==> config.mk <==
export PLATFORM = asap7
export DESIGN_NAME = sc_levelsequencer
export DESIGN_NICKNAME = d
export VERILOG_FILES = /design/src/rtl/sc_game_pkg.sv /design/src/rtl/sc_levelsequencer_timer.sv /design/src/rtl/sc_levelsequencer.sv
export SDC_FILE = /design/constraint.sdc
export NUM_CORES = 1
export LEC_CHECK = 0
export BUFFER_PORTS_ARGS = -buffer_cell BUFx2_ASAP7_75t_R
export CORE_MARGIN = 1
export CORE_UTILIZATION = 45
export CORNER = BC
export DETAILED_ROUTE_END_ITERATION = 8
export PLACE_DENSITY = 0.73
export SYNTH_ARGS = -nofsm -noshare
export SYNTH_HDL_FRONTEND = slang
export SYNTH_SLANG_ARGS = --single-unit
==> constraint.sdc <==
# times in ps, capacitances in fF
create_clock -name SC_LEVELPROGRESSCOUNTER_CLOCK_50 -period 570 [get_ports SC_LEVELPROGRESSCOUNTER_CLOCK_50]
set_input_delay 85.5 -clock SC_LEVELPROGRESSCOUNTER_CLOCK_50 [delete_from_list [all_inputs] [get_ports SC_LEVELPROGRESSCOUNTER_CLOCK_50]]
set_output_delay 85.5 -clock SC_LEVELPROGRESSCOUNTER_CLOCK_50 [all_outputs]
set_load 1 [all_outputs]
==> src/rtl/sc_game_pkg.sv <==
// sc_game_pkg: definitions shared by the level sequencer and its pause timer.
//   - level_state_t : sequencer state encoding
//   - DEFAULT_*     : default parameter values for sc_levelsequencer
//   - max_int       : elaboration-time helper for sizing the progress compare
// No ports (package).
package sc_game_pkg;

  localparam int DEFAULT_DATAWIDTH   = 5;
  localparam int DEFAULT_TARGET      = 4;
  localparam int DEFAULT_NUMLEVELS   = 4;
  localparam int DEFAULT_PAUSECYCLES = 50000;
  localparam int DEFAULT_LIVES       = 3;

  localparam int PAUSE_W = 16;
  localparam int LEVEL_W = 3;
  localparam int LIVES_W = 3;

  // ST_HIT is the one-cycle progress clear after losing a life; it is only
  // reachable when the lives feature is compiled in.
  typedef enum logic [2:0] {
    ST_IDLE  = 3'd0,
    ST_PLAY  = 3'd1,
    ST_CLEAR = 3'd2,
    ST_PAUSE = 3'd3,
    ST_WIN   = 3'd4,
    ST_OVER  = 3'd5,
    ST_HIT   = 3'd6
  } level_state_t;

  function automatic int max_int(input int a, input int b);
    return (a > b) ? a : b;
  endfunction

endpackage

==> src/rtl/sc_levelsequencer_timer.sv <==
// sc_levelsequencer_timer: 16-bit down-counter used for the inter-level pause.
// Ports:
//   clock, reset   : clock and asynchronous active-high reset (count -> 0)
//   load           : load load_value on the next edge (has priority)
//   decrement      : count down by one on the next edge, saturating at zero
//   load_value     : value to load
//   zero           : high while the count reads zero
module sc_levelsequencer_timer
  import sc_game_pkg::*;
(
  input  logic               clock,
  input  logic               reset,
  input  logic               load,
  input  logic               decrement,
  input  logic [PAUSE_W-1:0] load_value,
  output logic               zero
);

  logic [PAUSE_W-1:0] count;

  // Load wins over decrement so a re-entry always restarts the full dwell.
  always_ff @(posedge clock or posedge reset) begin
    if (reset) begin
      count <= '0;
    end else if (load) begin
      count <= load_value;
    end else if (decrement && (count != '0)) begin
      count <= count - 1'b1;
    end
  end

  assign zero = (count == '0);

endmodule

==> src/rtl/sc_levelsequencer.sv <==
// sc_levelsequencer: game level sequencer (IDLE/PLAY/CLEAR/PAUSE/WIN/OVER).
// Moore machine: every output is decoded from registered state and counters.
// Ports:
//   SC_LEVELPROGRESSCOUNTER_CLOCK_50     : clock
//   SC_LEVELPROGRESSCOUNTER_RESET_InHigh : asynchronous active-high reset
//   SC_LEVELSEQUENCER_Progress_InBus     : progress count from the level counter
//   SC_LEVELSEQUENCER_Start_InLow        : start button, active-low level
//   SC_LEVELSEQUENCER_Collision_InLow    : frog-hit strobe, active-low
//   SC_LEVELSEQUENCER_GameActive_Out     : high enables the progress counter
//   SC_LEVELSEQUENCER_LevelClear_OutLow  : low clears the progress counter
//   SC_LEVELSEQUENCER_Level_OutBus       : current level, 0-based
//   SC_LEVELSEQUENCER_Win_Out            : game won
//   SC_LEVELSEQUENCER_GameOver_Out       : game lost (lives feature only)
//   SC_LEVELSEQUENCER_Lives_OutBus       : remaining lives (lives feature only)
// Build option: define SC_LEVELSEQUENCER_LIVES_EN to enable collisions/lives.
// Without it collisions are ignored, GameOver is 0 and Lives reads 0.
module sc_levelsequencer
  import sc_game_pkg::*;
#(
  parameter int LEVELSEQUENCER_DATAWIDTH   = DEFAULT_DATAWIDTH,
  parameter int LEVELSEQUENCER_TARGET      = DEFAULT_TARGET,
  parameter int LEVELSEQUENCER_NUMLEVELS   = DEFAULT_NUMLEVELS,
  parameter int LEVELSEQUENCER_PAUSECYCLES = DEFAULT_PAUSECYCLES,
  parameter int LEVELSEQUENCER_LIVES       = DEFAULT_LIVES
) (
  input  logic                                SC_LEVELPROGRESSCOUNTER_CLOCK_50,
  input  logic                                SC_LEVELPROGRESSCOUNTER_RESET_InHigh,
  input  logic [LEVELSEQUENCER_DATAWIDTH-1:0] SC_LEVELSEQUENCER_Progress_InBus,
  input  logic                                SC_LEVELSEQUENCER_Start_InLow,
  input  logic                                SC_LEVELSEQUENCER_Collision_InLow,
  output logic                                SC_LEVELSEQUENCER_GameActive_Out,
  output logic                                SC_LEVELSEQUENCER_LevelClear_OutLow,
  output logic [2:0]                          SC_LEVELSEQUENCER_Level_OutBus,
  output logic                                SC_LEVELSEQUENCER_Win_Out,
  output logic                                SC_LEVELSEQUENCER_GameOver_Out,
  output logic [2:0]                          SC_LEVELSEQUENCER_Lives_OutBus
);

  // The compare is at least 5 bits wide so the default target always fits.
  localparam int CMP_W = max_int(LEVELSEQUENCER_DATAWIDTH, 5);

  localparam logic [CMP_W-1:0]   TARGET_CMP = CMP_W'(LEVELSEQUENCER_TARGET);
  localparam logic [LEVEL_W-1:0] LAST_LEVEL = LEVEL_W'(LEVELSEQUENCER_NUMLEVELS - 1);
  localparam logic [PAUSE_W-1:0] PAUSE_LOAD = PAUSE_W'(LEVELSEQUENCER_PAUSECYCLES - 1);

  logic clock;
  logic reset;
  logic start_n;
  logic [CMP_W-1:0] progress_ext;
  logic reached;

  level_state_t state, next_state;
  logic [LEVEL_W-1:0] level, level_next;
  logic timer_load, timer_dec, timer_zero;

  assign clock        = SC_LEVELPROGRESSCOUNTER_CLOCK_50;
  assign reset        = SC_LEVELPROGRESSCOUNTER_RESET_InHigh;
  assign start_n      = SC_LEVELSEQUENCER_Start_InLow;
  assign progress_ext = CMP_W'(SC_LEVELSEQUENCER_Progress_InBus);
  assign reached      = (progress_ext >= TARGET_CMP);

`ifdef SC_LEVELSEQUENCER_LIVES_EN
  logic collision_n;
  logic [LIVES_W-1:0] lives, lives_next;
  assign collision_n = SC_LEVELSEQUENCER_Collision_InLow;
`else
  logic unused_collision;
  assign unused_collision = SC_LEVELSEQUENCER_Collision_InLow;
`endif

  // State, level and lives registers.
  always_ff @(posedge clock or posedge reset) begin
    if (reset) begin
      state <= ST_IDLE;
      level <= '0;
`ifdef SC_LEVELSEQUENCER_LIVES_EN
      lives <= LIVES_W'(LEVELSEQUENCER_LIVES);
`endif
    end else begin
      state <= next_state;
      level <= level_next;
`ifdef SC_LEVELSEQUENCER_LIVES_EN
      lives <= lives_next;
`endif
    end
  end

  // Next-state logic. Level completion is tested before collision so a
  // simultaneous hit never costs a life.
  always_comb begin
    next_state = state;
    level_next = level;
    timer_load = 1'b0;
    timer_dec  = 1'b0;
`ifdef SC_LEVELSEQUENCER_LIVES_EN
    lives_next = lives;
`endif
    case (state)
      ST_IDLE: begin
        if (!start_n) begin
          next_state = ST_PLAY;
          level_next = '0;
`ifdef SC_LEVELSEQUENCER_LIVES_EN
          lives_next = LIVES_W'(LEVELSEQUENCER_LIVES);
`endif
        end
      end
      ST_PLAY: begin
        if (reached) begin
          next_state = ST_CLEAR;
`ifdef SC_LEVELSEQUENCER_LIVES_EN
        end else if (!collision_n) begin
          lives_next = lives - 1'b1;
          next_state = (lives == LIVES_W'(1)) ? ST_OVER : ST_HIT;
`endif
        end
      end
      ST_CLEAR: begin
        if (level < LAST_LEVEL) begin
          next_state = ST_PAUSE;
          level_next = level + 1'b1;
          timer_load = 1'b1;
        end else begin
          next_state = ST_WIN;
        end
      end
      ST_PAUSE: begin
        if (timer_zero) begin
          next_state = ST_PLAY;
        end else begin
          timer_dec = 1'b1;
        end
      end
      ST_HIT: begin
        next_state = ST_PLAY;
      end
      ST_WIN, ST_OVER: begin
        if (!start_n) begin
          next_state = ST_IDLE;
        end
      end
      default: begin
        next_state = ST_IDLE;
      end
    endcase
  end

  sc_levelsequencer_timer u_timer (
    .clock      (clock),
    .reset      (reset),
    .load       (timer_load),
    .decrement  (timer_dec),
    .load_value (PAUSE_LOAD),
    .zero       (timer_zero)
  );

  // The counter stays enabled through the clear cycle so it sees the clear.
  assign SC_LEVELSEQUENCER_GameActive_Out    = (state == ST_PLAY) || (state == ST_CLEAR) ||
                                               (state == ST_HIT);
  assign SC_LEVELSEQUENCER_LevelClear_OutLow = !((state == ST_CLEAR) || (state == ST_HIT));
  assign SC_LEVELSEQUENCER_Level_OutBus      = level;
  assign SC_LEVELSEQUENCER_Win_Out           = (state == ST_WIN);

`ifdef SC_LEVELSEQUENCER_LIVES_EN
  assign SC_LEVELSEQUENCER_GameOver_Out = (state == ST_OVER);
  assign SC_LEVELSEQUENCER_Lives_OutBus = lives;
`else
  assign SC_LEVELSEQUENCER_GameOver_Out = 1'b0;
  assign SC_LEVELSEQUENCER_Lives_OutBus = 3'd0;
`endif

endmodule

==> impl_metrics.prom, run 1 <==
# TYPE chip_impl_metric gauge
chip_impl_info{name="tritoncts",value="done"} 1
chip_impl_metric{name="cts_hold_repair.buffers",unit=""} 0
chip_impl_info{name="rr_startpoint",value="u_timer.count[5]$_DFFE_PP0P_"} 1
chip_impl_metric{name="design.die.area",unit="µm²"} 76.7
chip_impl_metric{name="final_max_slew_viol_count",unit=""} 0
chip_impl_info{name="hp-class",value="flop to flop"} 1
chip_impl_info{name="worstSetupPathType",value="flop to primary output"} 1
chip_impl_metric{name="max_slew_margin",unit="%"} 56.9
chip_impl_metric{name="design.portCount",unit=""} 19
chip_impl_metric{name="synthDistinctLibCells",unit=""} 36
chip_impl_metric{name="critical_path.max_fanout",unit=""} 6
chip_impl_metric{name="reg2regPathDepth",unit=""} 5
chip_impl_metric{name="synth.yosys.seq_area_share",unit="%"} 40.6
chip_impl_metric{name="start_util",unit="%"} 47.4
chip_impl_metric{name="gr-usage-all-layers",unit="%"} 5.88
chip_impl_metric{name="syn-cell-area",unit="µm²"} 20.6
chip_impl_metric{name="synth.avg_cell_area",unit="µm²"} 0.135
chip_impl_metric{name="wire_length_of_the_first_global_routing_pass",unit="µm"} 596
chip_impl_metric{name="tritoncts.num_buffers",unit=""} 3
chip_impl_metric{name="grt.overflow.total",unit=""} 0
chip_impl_metric{name="post_cts_resized",unit=""} 0
chip_impl_metric{name="dieHeight",unit="µm"} 8.76
chip_impl_metric{name="cp.required",unit="ps"} 485
chip_impl_metric{name="yosys_warnings",unit=""} 1
chip_impl_metric{name="postSynthRegisterBits",unit=""} 22
chip_impl_info{name="startpoint_type",value="flop"} 1
chip_impl_metric{name="clkSlewWorstSetupHoldPaths",unit="ps"} 29
chip_impl_metric{name="detailedPlacementHpwl",unit="µm"} 267
chip_impl_metric{name="timing.final.crit_period",unit="ps"} 255
chip_impl_metric{name="fp-row-count",unit=""} 24
chip_impl_info{name="status",value="completed"} 1
chip_impl_info{name="timing.critical_path.to",value="SC_LEVELSEQUENCER_GameActive_Out"} 1
chip_impl_metric{name="finClkSkew",unit="ps"} 3.33
chip_impl_metric{name="die-width",unit="µm"} 8.76
chip_impl_info{name="ctsRootBufferMaster",value="BUFx2"} 1
chip_impl_metric{name="power_density_relative_to_cell_area",unit="nW/µm²"} 10400
chip_impl_metric{name="via_count",unit=""} 1468
chip_impl_metric{name="synthCells",unit=""} 152
chip_impl_metric{name="postRouteWirelength",unit="µm"} 351
chip_impl_metric{name="max_freq",unit="MHz"} 3920
chip_impl_metric{name="firstDrtPassIters",unit=""} 3
chip_impl_metric{name="grt_max_degree",unit=""} 23
chip_impl_metric{name="num-fill-cells",unit=""} 239
chip_impl_metric{name="drt-initial-drc-count",unit=""} 72
chip_impl_metric{name="ir_worst_vdd",unit="V"} 0.00188
chip_impl_metric{name="overall_power_after_layout",unit="W"} 0.000245
chip_impl_metric{name="cts_post_setup_buffers_inserted",unit=""} 0
chip_impl_metric{name="clkSinkCount",unit=""} 22
chip_impl_metric{name="finish.utilization",unit="%"} 54.0
chip_impl_metric{name="placer_congestion_estimate",unit=""} 0.496
chip_impl_metric{name="worst_slew_pin_slew",unit="ps"} 138
chip_impl_metric{name="reported_leakage_power",unit="nW"} 12.2
chip_impl_info{name="crit_start",value="state[1]$_DFFE_PP0P_"} 1
chip_impl_metric{name="route.detailed.drc",unit=""} 0
chip_impl_metric{name="port_buffers",unit=""} 11
chip_impl_metric{name="clk-insertion-delay-late",unit="ps"} 36
chip_impl_metric{name="setup_viol",unit=""} 0
chip_impl_info{name="rsz_0062_raised_after_global_routing",value="false"} 1
chip_impl_metric{name="route.antenna.remaining_nets",unit=""} 0
chip_impl_metric{name="min_delay_path_depth",unit=""} 1
chip_impl_metric{name="postSynth.asyncResetShare",unit="%"} 100
chip_impl_metric{name="setup_tns",unit="ps"} 0
chip_impl_metric{name="layout_cell_share_with_drive_strength_beyond_1",unit="%"} 31.5
chip_impl_metric{name="max_cap_viol_count",unit=""} 0
chip_impl_metric{name="timing.reg2reg.setup_slack",unit="ps"} 361
chip_impl_metric{name="routedWlPerCell",unit="µm"} 1.51
chip_impl_metric{name="grt_pass1_vias",unit=""} 1372
chip_impl_metric{name="cts_max_level",unit=""} 1
chip_impl_metric{name="finalNetCount",unit=""} 194
chip_impl_info{name="r2r-end",value="u_timer.count[4]$_DFFE_PP0P_"} 1
chip_impl_metric{name="fin_crit_sh",unit="%"} 44.7
chip_impl_metric{name="antenna-diode-count",unit=""} 0
chip_impl_metric{name="final_hold_violation_count",unit=""} 0
chip_impl_metric{name="detail_route.vias_per_cell",unit=""} 6.33
chip_impl_metric{name="worst_ep_arrival_time",unit="ps"} 169
chip_impl_info{name="synthFlopType",value="DFFASRHQNx1"} 1
chip_impl_metric{name="areaGrowthSynthToFinish",unit="%"} 14.0
chip_impl_metric{name="core_area",unit="µm²"} 43.4
chip_impl_info{name="worst_setup_path_end_kind",value="primary output"} 1
chip_impl_metric{name="cts-root-to-sink-buffers",unit=""} 2
-- kinds of logic after synthesis --
logic type,synth area share (%)
AOI/OAI and AO/OA,17.9
other,0.426
buffers and inverters,7.80
and+or+nand+nor,31.0
DFF,40.6
xor gates and xnor gates,2.34
-- cells in the final DEF, fill, tap and decap left out --
master,count
TIELOx1,4
NAND3x1,1
AO221x1,1
INVx3,1
AO21x1,6
TIEHIx1,22
AND3x2,1
AND4x1,4
AO21x2,2
AO31x2,1
OR3x2,1
OA211x2,5
BUFx2,14
OR4x1,1
OA21x2,8
AND3x1,12
AND4x2,1
OR5x1,2
OAI21x1,3
OR3x4,3
AOI211x1,2
OR2x2,2
OR3x1,8
AND5x1,2
NAND2x1,12
NOR2x1,3
INVx2,1
DFFASRHQNx1,22
XNOR2x2,3
OR4x2,1
AND2x2,10
AND2x4,2
AOI22x1,1
INVx1,20
AO221x2,2
-- cell usage after synthesis, types with 2 or more instances --
master	count	area [µm²]
AND5x1	2	0.233
AO21x1	6	0.525
BUFx2	4	0.292
OAI21x1	3	0.350
OR5x1	2	0.233
BUFx6f	2	0.292
AND2x4	2	0.292
OR2x2	2	0.175
AND3x1	12	1.05
OA211x2	5	0.583
XNOR2x2	3	0.481
AND4x1	4	0.408
OR3x1	8	0.700
DFFASRHQNx1	22	8.34
INVx1	20	0.875
NAND2x1	12	1.05
AND2x2	10	0.875
OR3x4	3	0.394
AO21x2	2	0.204
NOR2x1	3	0.262
AO221x2	2	0.321
AOI211x1	2	0.350
OA21x2	8	0.816
-- final cells by class --
| type | count | area (µm²) | share of cell area, % |
|---|---|---|---|
| repair buffers | 11 | 0.802 | 3.42 |
| well taps | 48 | 1.40 | 5.97 |
| clock buffers | 3 | 0.219 | 0.933 |
| clock inverters | 1 | 0.0729 | 0.311 |
| multi-input cells | 100 | 10.5 | 44.9 |
| flip-flops and latches | 22 | 8.34 | 35.6 |
| inverters | 21 | 0.933 | 3.98 |
| tie cells | 26 | 1.14 | 4.85 |
-- per-layer routing --
layer / wire length (µm) / vias up / GRT usage, % / part of all wire [%]
M1: - / 561 / - / -
M2: 119 / 807 / 13.1 / 34
M3: 185 / 84 / 12.2 / 53
M4: 31 / 16 / 1.18 / 8.8
M5: 14 / 0 / 2.08 / 4.0
M6: 0 / 0 / 0 / 0
M7: 0 / - / 0 / 0
-- worst min path at each step --
stage / start / slack [ps] / to
2_1_floorplan: u_timer.count[2]$_DFFE_PP0P_ / 41 / u_timer.count[2]$_DFFE_PP0P_
3_3_place_gp: u_timer.count[2]$_DFFE_PP0P_ / 43 / u_timer.count[2]$_DFFE_PP0P_
3_5_place_dp: u_timer.count[2]$_DFFE_PP0P_ / 43 / u_timer.count[2]$_DFFE_PP0P_
4_1_cts: u_timer.count[2]$_DFFE_PP0P_ / 44 / u_timer.count[2]$_DFFE_PP0P_
5_1_grt: u_timer.count[2]$_DFFE_PP0P_ / 44 / u_timer.count[2]$_DFFE_PP0P_
6_report: u_timer.count[2]$_DFFE_PP0P_ / 44 / u_timer.count[2]$_DFFE_PP0P_
-- stage by stage --
step	setup slack [ps]	instances	cell area, µm²	hold WS [ps]
3_3_place_gp	362	228	23.1	42.9
4_1_cts	315	232	23.4	43.7
3_5_place_dp	360	228	23.1	43.0
2_1_floorplan	378	176	21.6	41.4
6_report	315	232	23.4	43.7
5_1_grt	309	232	23.4	44.5
-- where the power goes --
| group | total (W) | leakage, nW | internal [W] | switching [W] |
|---|---|---|---|---|
| clock | 0.0000271 | 0.179 | 0.00000822 | 0.0000189 |
| combinational | 0.000124 | 9.51 | 0.0000585 | 0.0000656 |
| sequential | 0.0000935 | 2.52 | 0.0000723 | 0.0000212 |
| total | 0.000245 | 12.2 | 0.000139 | 0.000106 |
-- registers in the layout, summed over array words and instances, names as in the netlist --
signal and flops:
u_timer.count 16, SC_LEVELSEQUENCER_Level_OutBus 3, state 3
-- worst max-delay path, stage by stage (launching register included) --
cell and delay, ps:
DFFASRHQNx1 59, INVx1 25, OR3x1 27, NAND2x1 8, BUFx2 15
(Power assumes the default switching activity.)
==> inputs of run 2 (changes only) <==
Settings changed: ABC_AREA from default to 1, PLACE_DENSITY 0.73 to 0.75.
Clock period 570 ps to 230 ps, I/O delays scaled along.
==> run 2 against run 1 <==
Die area is 10% higher. Total power grew to 3.6 times the previous value. Global-route usage decreased by 0.30 points. Register-to-register slack lost 340 ps. Largest cell class unchanged. Worst hold slack worse by 18 ps. Sequential cell count unchanged. Routed wire length rose by 1.1%. Highest routed layer unchanged. Worst setup slack lost 300 ps. Synthesized area rose by 14%. Final area grew 14%.
==> impl_metrics.prom, run 2 <==
# TYPE chip_impl_metric gauge
chip_impl_metric{name="start_util",unit="%"} 46.7
chip_impl_metric{name="layout_setup_ws",unit="ps"} 12.8
chip_impl_metric{name="post-place-ws",unit="ps"} 31.0
chip_impl_info{name="yosysMostFrequentCell",value="NOR2x1"} 1
chip_impl_metric{name="layout.cell_area.non_filler",unit="µm²"} 26.7
chip_impl_metric{name="routedWlPerCell",unit="µm"} 1.33
chip_impl_info{name="rsz_0062_raised_after_global_routing",value="false"} 1
chip_impl_metric{name="final_max_slew_viol_count",unit=""} 0
chip_impl_metric{name="m3_length",unit="µm"} 176
chip_impl_metric{name="critical_path_buf_inv_count",unit=""} 2
chip_impl_metric{name="postSynthRegisterBits",unit=""} 22
chip_impl_metric{name="power_density_relative_to_cell_area",unit="nW/µm²"} 33200
chip_impl_metric{name="max_cap_viol_count",unit=""} 0
chip_impl_metric{name="grt.overflow.total",unit=""} 0
chip_impl_info{name="post-synth-top-area-cell",value="DFFASRHQNx1"} 1
chip_impl_metric{name="clk-insertion-delay-late",unit="ps"} 35
chip_impl_metric{name="critical_path.max_fanout",unit=""} 5
chip_impl_metric{name="drt-initial-drc-count",unit=""} 42
chip_impl_metric{name="finClkSkew",unit="ps"} 3.22
chip_impl_metric{name="cp.required",unit="ps"} 196
chip_impl_metric{name="finalNetCount",unit=""} 225
chip_impl_metric{name="detail_route.vias_per_cell",unit=""} 5.67
chip_impl_metric{name="overall_power_after_layout",unit="W"} 0.000886
chip_impl_metric{name="max_freq",unit="MHz"} 4600
chip_impl_info{name="status",value="completed"} 1
chip_impl_metric{name="route.layer.m2.wl",unit="µm"} 145
chip_impl_metric{name="design.die.area",unit="µm²"} 84.8
chip_impl_metric{name="tritoncts.num_buffers",unit=""} 3
chip_impl_metric{name="final_cell_count_no_fill",unit=""} 266
chip_impl_metric{name="setup_tns",unit="ps"} 0
chip_impl_metric{name="postSynth.asyncResetShare",unit="%"} 100
chip_impl_info{name="tritoncts",value="done"} 1
chip_impl_metric{name="antenna-diode-count",unit=""} 0
chip_impl_metric{name="cts_hold_repair.buffers",unit=""} 0
chip_impl_metric{name="route.detailed.drc",unit=""} 0
chip_impl_metric{name="worst_ep_arrival_time",unit="ps"} 183
chip_impl_metric{name="route.antenna.remaining_nets",unit=""} 0
chip_impl_metric{name="dpl.cell_count",unit=""} 263
chip_impl_info{name="largest-register",value="u_timer.count"} 1
chip_impl_metric{name="wire_length_of_the_first_global_routing_pass",unit="µm"} 621
chip_impl_metric{name="yosys_warnings",unit=""} 1
chip_impl_metric{name="syn-cell-area",unit="µm²"} 23.4
chip_impl_info{name="hp-class",value="input pin to flop"} 1
chip_impl_metric{name="dieHeight",unit="µm"} 9.21
chip_impl_info{name="synthFlopType",value="DFFASRHQNx1"} 1
chip_impl_metric{name="timing.final.crit_period",unit="ps"} 217
chip_impl_metric{name="m4_length",unit="µm"} 21
chip_impl_metric{name="synthDistinctLibCells",unit=""} 25
chip_impl_info{name="timing.critical_path.max_delay_family",value="flip-flops"} 1
chip_impl_metric{name="setup_viol",unit=""} 0
chip_impl_metric{name="die-width",unit="µm"} 9.21
chip_impl_info{name="layout.cells.most_common_list",value="NOR2x1, NAND2x1, DFFASRHQNx1, TIEHIx1, INVx1"} 1
chip_impl_metric{name="critPathMaxStageDelay",unit="ps"} 58
chip_impl_metric{name="synth_top_cell_area_share",unit="%"} 35.7
chip_impl_metric{name="cts_post_setup_buffers_inserted",unit=""} 0
chip_impl_info{name="synth_top_cells_by_area",value="DFFASRHQNx1, NOR2x1, NAND2x1"} 1
chip_impl_metric{name="max_slew_margin",unit="%"} 56.5
chip_impl_info{name="worstSetupPathType",value="flop to primary output"} 1
chip_impl_metric{name="layout_cell_share_with_drive_strength_beyond_1",unit="%"} 18.7
chip_impl_metric{name="placer_congestion_estimate",unit=""} 0.570
chip_impl_metric{name="clkSlewWorstSetupHoldPaths",unit="ps"} 27
chip_impl_info{name="mostFrequentLayoutCell",value="NOR2x1"} 1
chip_impl_metric{name="areaGrowthSynthToFinish",unit="%"} 14.1
chip_impl_info{name="highest_layer",value="M5"} 1
chip_impl_metric{name="clkSinkCount",unit=""} 22
chip_impl_metric{name="cts-root-to-sink-buffers",unit=""} 2
chip_impl_metric{name="design.portCount",unit=""} 19
chip_impl_metric{name="grt_pass1_vias",unit=""} 1441
chip_impl_metric{name="postRouteWirelength",unit="µm"} 355
chip_impl_metric{name="worst_slew_pin_slew",unit="ps"} 139
chip_impl_metric{name="postPlaceCellArea",unit="µm²"} 26.4
chip_impl_metric{name="synth.avg_cell_area",unit="µm²"} 0.131
chip_impl_metric{name="firstDrtPassIters",unit=""} 3
chip_impl_metric{name="synth.yosys.seq_area_share",unit="%"} 35.7
chip_impl_metric{name="core_area",unit="µm²"} 50.0
chip_impl_metric{name="reported_leakage_power",unit="nW"} 13.4
chip_impl_metric{name="via_count",unit=""} 1509
chip_impl_metric{name="detailedPlacementHpwl",unit="µm"} 283
chip_impl_metric{name="post_cts_resized",unit=""} 0
chip_impl_info{name="worst_path_max_delay_cell",value="DFFASRHQNx1"} 1
chip_impl_metric{name="fin_crit_sh",unit="%"} 94.4
chip_impl_info{name="top_cells_by_count_synth",value="NOR2x1, NAND2x1, DFFASRHQNx1, INVx1, OAI21x1"} 1
chip_impl_info{name="worst_setup_path_end_kind",value="primary output"} 1
chip_impl_info{name="ctsRootBufferMaster",value="BUFx2"} 1
chip_impl_metric{name="fp-row-count",unit=""} 26
chip_impl_metric{name="number_of_flip_flops_under_the_largest_register_name",unit=""} 16
chip_impl_metric{name="port_buffers",unit=""} 11
chip_impl_metric{name="final_hold_violation_count",unit=""} 0
chip_impl_metric{name="gr-usage-all-layers",unit="%"} 5.59
chip_impl_info{name="startpoint_type",value="flop"} 1
chip_impl_metric{name="ir_worst_vdd",unit="V"} 0.00664
chip_impl_metric{name="synthCells",unit=""} 179
chip_impl_info{name="crit_path_cell_trace",value="INVx1 > NAND2x1 > NOR2x1 > AO21x1 > BUFx2"} 1
chip_impl_metric{name="cts_max_level",unit=""} 1
chip_impl_metric{name="grt_max_degree",unit=""} 23
## run 2: cell count changes in the layout (fill, tap and decap cells not counted), sizes merged, moves of 4 or more
cell	previous run	this run
NOR2	3	26
NAND2	12	29
AOI21	0	13
OAI21	3	16
OR3	12	1
AND3	13	5
AND2	12	5
BUF	14	20
OA21	8	2
AND4	5	0
OA211	5	0
AO21	8	12
NAND3	1	5
XOR2	0	4
## run 2: cell type report
class,instances,area (µm²)
Clock buffer,3,0.219
Tie cell,26,1.14
Fill cell,288,23.4
Sequential cell,22,8.34
Multi-Input combinational cell,124,13.1
Timing Repair Buffer,17,1.33
Tap cell,52,1.52
Inverter,22,1.01
## run 2: stage by stage
step,hold WS [ps],utilization [%]
4_1_cts,25.7,53.3
2_1_floorplan,38.8,-
5_1_grt,25.9,53.3
6_report,25.5,53.3
3_5_place_dp,40.0,52.9
3_3_place_gp,40.0,52.9
## run 2: path summary, 6_finish.rpt
check	from	to	slack [ps]	depth (start not counted)
worst max-delay path	state[0]$_DFFE_PP0P_	SC_LEVELSEQUENCER_GameActive_Out	13	5
worst min-delay path	SC_LEVELSEQUENCER_Progress_InBus[4]	state[1]$_DFFE_PP0P_	25	4
worst max register to register	u_timer.count[2]$_DFFE_PP0P_	u_timer.count[7]$_DFFE_PP0P_	26	7
worst min register to register	SC_LEVELSEQUENCER_Level_OutBus[2]$_DFFE_PP0P_	SC_LEVELSEQUENCER_Level_OutBus[2]$_DFFE_PP0P_	40	1
max in group asynchronous	SC_LEVELPROGRESSCOUNTER_RESET_InHigh	u_timer.count[12]$_DFFE_PP0P_	176	2
min in group asynchronous	SC_LEVELPROGRESSCOUNTER_RESET_InHigh	u_timer.count[1]$_DFFE_PP0P_	30	2
## run 2: worst reg2reg max path: stages (launching register included)
cell and delay, ps:
DFFASRHQNx1 58, NAND2x1 22, NOR2x2 18, NAND2x2 19, OAI21x1 15, BUFx3 28
AO21x1 25, OAI21x1 6
## run 2: logic make-up (layout without fill, tap and decap cells)
kind of cell | count (synthesis) | after routing | synth area share, %
AO/OA/AOI/OAI | 46 | 46 | 21.7
XOR/XNOR | 6 | 6 | 4.12
buffers and inverters | 31 | 42 | 7.80
flip-flops | 22 | 22 | 35.7
other | 2 | 26 | 0.374
AND/OR/NAND/NOR | 72 | 72 | 30.3
## run 2: power by group
group          internal, W  leakage (nW)  total [W]  switching, W
logic             0.000208          10.8   0.000533      0.000324
clock network    0.0000179         0.130  0.0000594     0.0000415
registers         0.000210          2.51   0.000294     0.0000844
## run 2: layer usage
metal	global-route usage, %	vias to the layer above
M1	-	609
M2	12.7	838
M3	11.3	49
M4	1.19	13
M5	1.94	0
M6	0	0
M7	0	-
==> inputs of run 3 (changes only) <==
Settings changed: CORE_UTILIZATION 45 to 31, PLACE_DENSITY 0.75 to 0.58.
==> run 3 against run 2 <==
Non-clock buffer count fell by 1. Critical endpoint unchanged. Highest routed layer unchanged. Fmax fell by 0.19%. Largest cell class unchanged. Sequential cell count did not move. Total power rose by 0.62%.
==> impl_metrics.prom, run 3 (synthesis results as in run 2) <==
# TYPE chip_impl_metric gauge
chip_impl_info{name="status",value="completed"} 1
chip_impl_metric{name="grt_max_degree",unit=""} 23
chip_impl_info{name="mostFrequentLayoutCell",value="NOR2x1"} 1
chip_impl_info{name="layout.cells.most_common_list",value="NOR2x1, NAND2x1, DFFASRHQNx1, TIEHIx1, INVx1"} 1
chip_impl_metric{name="finClkSkew",unit="ps"} 3.56
chip_impl_metric{name="detail_route.vias_per_cell",unit=""} 5.47
chip_impl_metric{name="route.detailed.drc",unit=""} 0
chip_impl_metric{name="critPathMaxStageDelay",unit="ps"} 58
chip_impl_metric{name="areaGrowthSynthToFinish",unit="%"} 15.3
chip_impl_metric{name="post_route_hold_slack",unit="ps"} 25.1
chip_impl_info{name="largest-register",value="u_timer.count"} 1
chip_impl_metric{name="max_freq",unit="MHz"} 4600
chip_impl_metric{name="placer_congestion_estimate",unit=""} 0.498
chip_impl_metric{name="grt.overflow.total",unit=""} 0
chip_impl_metric{name="ir_worst_vdd",unit="V"} 0.00518
chip_impl_metric{name="clk-insertion-delay-late",unit="ps"} 37
chip_impl_metric{name="power_frac_clock",unit="%"} 7.9
chip_impl_metric{name="drt-initial-drc-count",unit=""} 2
chip_impl_metric{name="cts_max_level",unit=""} 1
chip_impl_metric{name="setup_viol",unit=""} 0
chip_impl_info{name="timing.critical_path.max_delay_family",value="flip-flops"} 1
chip_impl_info{name="hp-class",value="input pin to flop"} 1
chip_impl_metric{name="start_util",unit="%"} 32.3
chip_impl_info{name="crit_path_cell_trace",value="INVx1 > NAND2x1 > NOR2x1 > AO21x1 > BUFx2"} 1
chip_impl_metric{name="antenna-diode-count",unit=""} 0
chip_impl_metric{name="worst_ep_arrival_time",unit="ps"} 183
chip_impl_metric{name="finalNetCount",unit=""} 224
chip_impl_metric{name="core_area",unit="µm²"} 72.3
chip_impl_metric{name="power_switching_share",unit="%"} 51.3
chip_impl_metric{name="port_buffers",unit=""} 11
chip_impl_metric{name="overall_power_after_layout",unit="W"} 0.000892
chip_impl_metric{name="clkSinkCount",unit=""} 22
chip_impl_metric{name="worst_slew_pin_slew",unit="ps"} 143
chip_impl_metric{name="cts-root-to-sink-buffers",unit=""} 2
chip_impl_metric{name="number_of_flip_flops_under_the_largest_register_name",unit=""} 16
chip_impl_metric{name="combinational_cell_fraction_of_total_power",unit="%"} 58.6
chip_impl_metric{name="dieHeight",unit="µm"} 10.7
chip_impl_metric{name="max_cap_viol_count",unit=""} 0
chip_impl_metric{name="gr-usage-all-layers",unit="%"} 4.50
chip_impl_metric{name="min_delay_path_depth",unit=""} 4
chip_impl_metric{name="design.portCount",unit=""} 19
chip_impl_metric{name="multi_input_comb_area",unit="µm²"} 13.1
chip_impl_metric{name="fp-row-count",unit=""} 31
chip_impl_metric{name="seqCellArea",unit="µm²"} 8.34
chip_impl_metric{name="detailedPlacementHpwl",unit="µm"} 303
chip_impl_metric{name="cp_num_cells",unit=""} 5
chip_impl_metric{name="max_slew_margin",unit="%"} 55.4
chip_impl_metric{name="final_max_slew_viol_count",unit=""} 0
chip_impl_metric{name="routedWlPerCell",unit="µm"} 1.40
chip_impl_metric{name="timing.final.crit_period",unit="ps"} 218
chip_impl_metric{name="die-width",unit="µm"} 10.7
chip_impl_info{name="rsz_0062_raised_after_global_routing",value="false"} 1
chip_impl_metric{name="via_count",unit=""} 1510
chip_impl_metric{name="tritoncts.num_buffers",unit=""} 3
chip_impl_metric{name="power_report.internal_total",unit="W"} 0.000435
chip_impl_metric{name="reported_leakage_power",unit="nW"} 13.4
chip_impl_metric{name="power_density_relative_to_cell_area",unit="nW/µm²"} 33100
chip_impl_metric{name="finish.utilization",unit="%"} 37.3
chip_impl_metric{name="wire_length_of_the_first_global_routing_pass",unit="µm"} 657
chip_impl_metric{name="cts_hold_repair.buffers",unit=""} 0
chip_impl_metric{name="design.die.area",unit="µm²"} 114
chip_impl_metric{name="cp.required",unit="ps"} 196
chip_impl_info{name="worst_setup_path_end_kind",value="primary output"} 1
chip_impl_metric{name="setup_tns",unit="ps"} 0
chip_impl_metric{name="register_share_of_total_power",unit="%"} 33.4
chip_impl_metric{name="clkSlewWorstSetupHoldPaths",unit="ps"} 32
chip_impl_metric{name="switching_power",unit="W"} 0.000457
chip_impl_info{name="tritoncts",value="done"} 1
chip_impl_metric{name="num-fill-cells",unit=""} 382
chip_impl_metric{name="critical_path_buf_inv_count",unit=""} 2
chip_impl_metric{name="final_cell_count_no_fill",unit=""} 276
chip_impl_metric{name="layout_cell_share_with_drive_strength_beyond_1",unit="%"} 18.7
chip_impl_metric{name="critical_path.max_fanout",unit=""} 5
chip_impl_metric{name="grt_pass1_vias",unit=""} 1454
chip_impl_metric{name="reg2regPathDepth",unit=""} 7
chip_impl_metric{name="final_hold_violation_count",unit=""} 0
chip_impl_info{name="startpoint_type",value="flop"} 1
chip_impl_metric{name="firstDrtPassIters",unit=""} 2
chip_impl_info{name="worstSetupPathType",value="flop to primary output"} 1
chip_impl_metric{name="fin_crit_sh",unit="%"} 94.6
chip_impl_metric{name="dpl.cell_count",unit=""} 272
chip_impl_info{name="worst_path_max_delay_cell",value="DFFASRHQNx1"} 1
chip_impl_metric{name="post_cts_resized",unit=""} 0
chip_impl_metric{name="route.antenna.remaining_nets",unit=""} 0
chip_impl_metric{name="cts_post_setup_buffers_inserted",unit=""} 0
chip_impl_info{name="ctsRootBufferMaster",value="BUFx2"} 1
chip_impl_metric{name="postRouteWirelength",unit="µm"} 386
## run 3: worst paths after layout
| path | from | end | slack (ps) |
|---|---|---|---|
| worst max-delay path | state[0]$_DFFE_PP0P_ | SC_LEVELSEQUENCER_GameActive_Out | 12 |
| worst min-delay path | SC_LEVELSEQUENCER_Progress_InBus[4] | state[1]$_DFFE_PP0P_ | 25 |
| worst max register to register | u_timer.count[0]$_DFFE_PP0P_ | u_timer.count[7]$_DFFE_PP0P_ | 17 |
| worst min register to register | SC_LEVELSEQUENCER_Level_OutBus[2]$_DFFE_PP0P_ | SC_LEVELSEQUENCER_Level_OutBus[2]$_DFFE_PP0P_ | 41 |
| max in group asynchronous | SC_LEVELPROGRESSCOUNTER_RESET_InHigh | u_timer.count[2]$_DFFE_PP0P_ | 178 |
| min in group asynchronous | SC_LEVELPROGRESSCOUNTER_RESET_InHigh | SC_LEVELSEQUENCER_Level_OutBus[0]$_DFFE_PP0P_ | 28 |
## run 3: routing by layer
layer / GRT usage, % / wire length, µm
M3: 8.60 / 182
M6: 0 / 0
M5: 1.20 / 12
M2: 11.0 / 176
M7: 0 / 0
M4: 1.15 / 15
## run 3: per-stage QoR
step	setup slack (ps)	instance area, µm²
after global routing	3.91	26.9
after detailed placement	24.9	26.7
after floorplan	24.3	24.4
after CTS	11.4	26.9
final	12.4	26.9
after global placement	26.4	26.7
## run 3: cell type report
class	instances	share of cell area [%]
Clock buffer	3	0.812
Tap cell	62	6.71
Tie cell	26	4.22
Timing Repair Buffer	16	4.60
Sequential cell	22	31.0
Multi-Input combinational cell	124	48.7
Clock inverter	1	0.271
Inverter	22	3.73
## run 3: worst min-delay path, cell delays in order
cell and delay, ps:
BUFx2 11, NOR3x1 7, AOI22x1 10, OA21x2 13
## run 3: power groups by stage
stage	combinational (W)	sequential [W]	clock (W)
floorplan	0.000479	0.000287	0
global placement	0.000524	0.000304	0
detailed placement	0.000528	0.000304	0
CTS	0.000529	0.000300	0.0000735
global route	0.000553	0.000305	0.0000770
finish	0.000523	0.000298	0.0000706
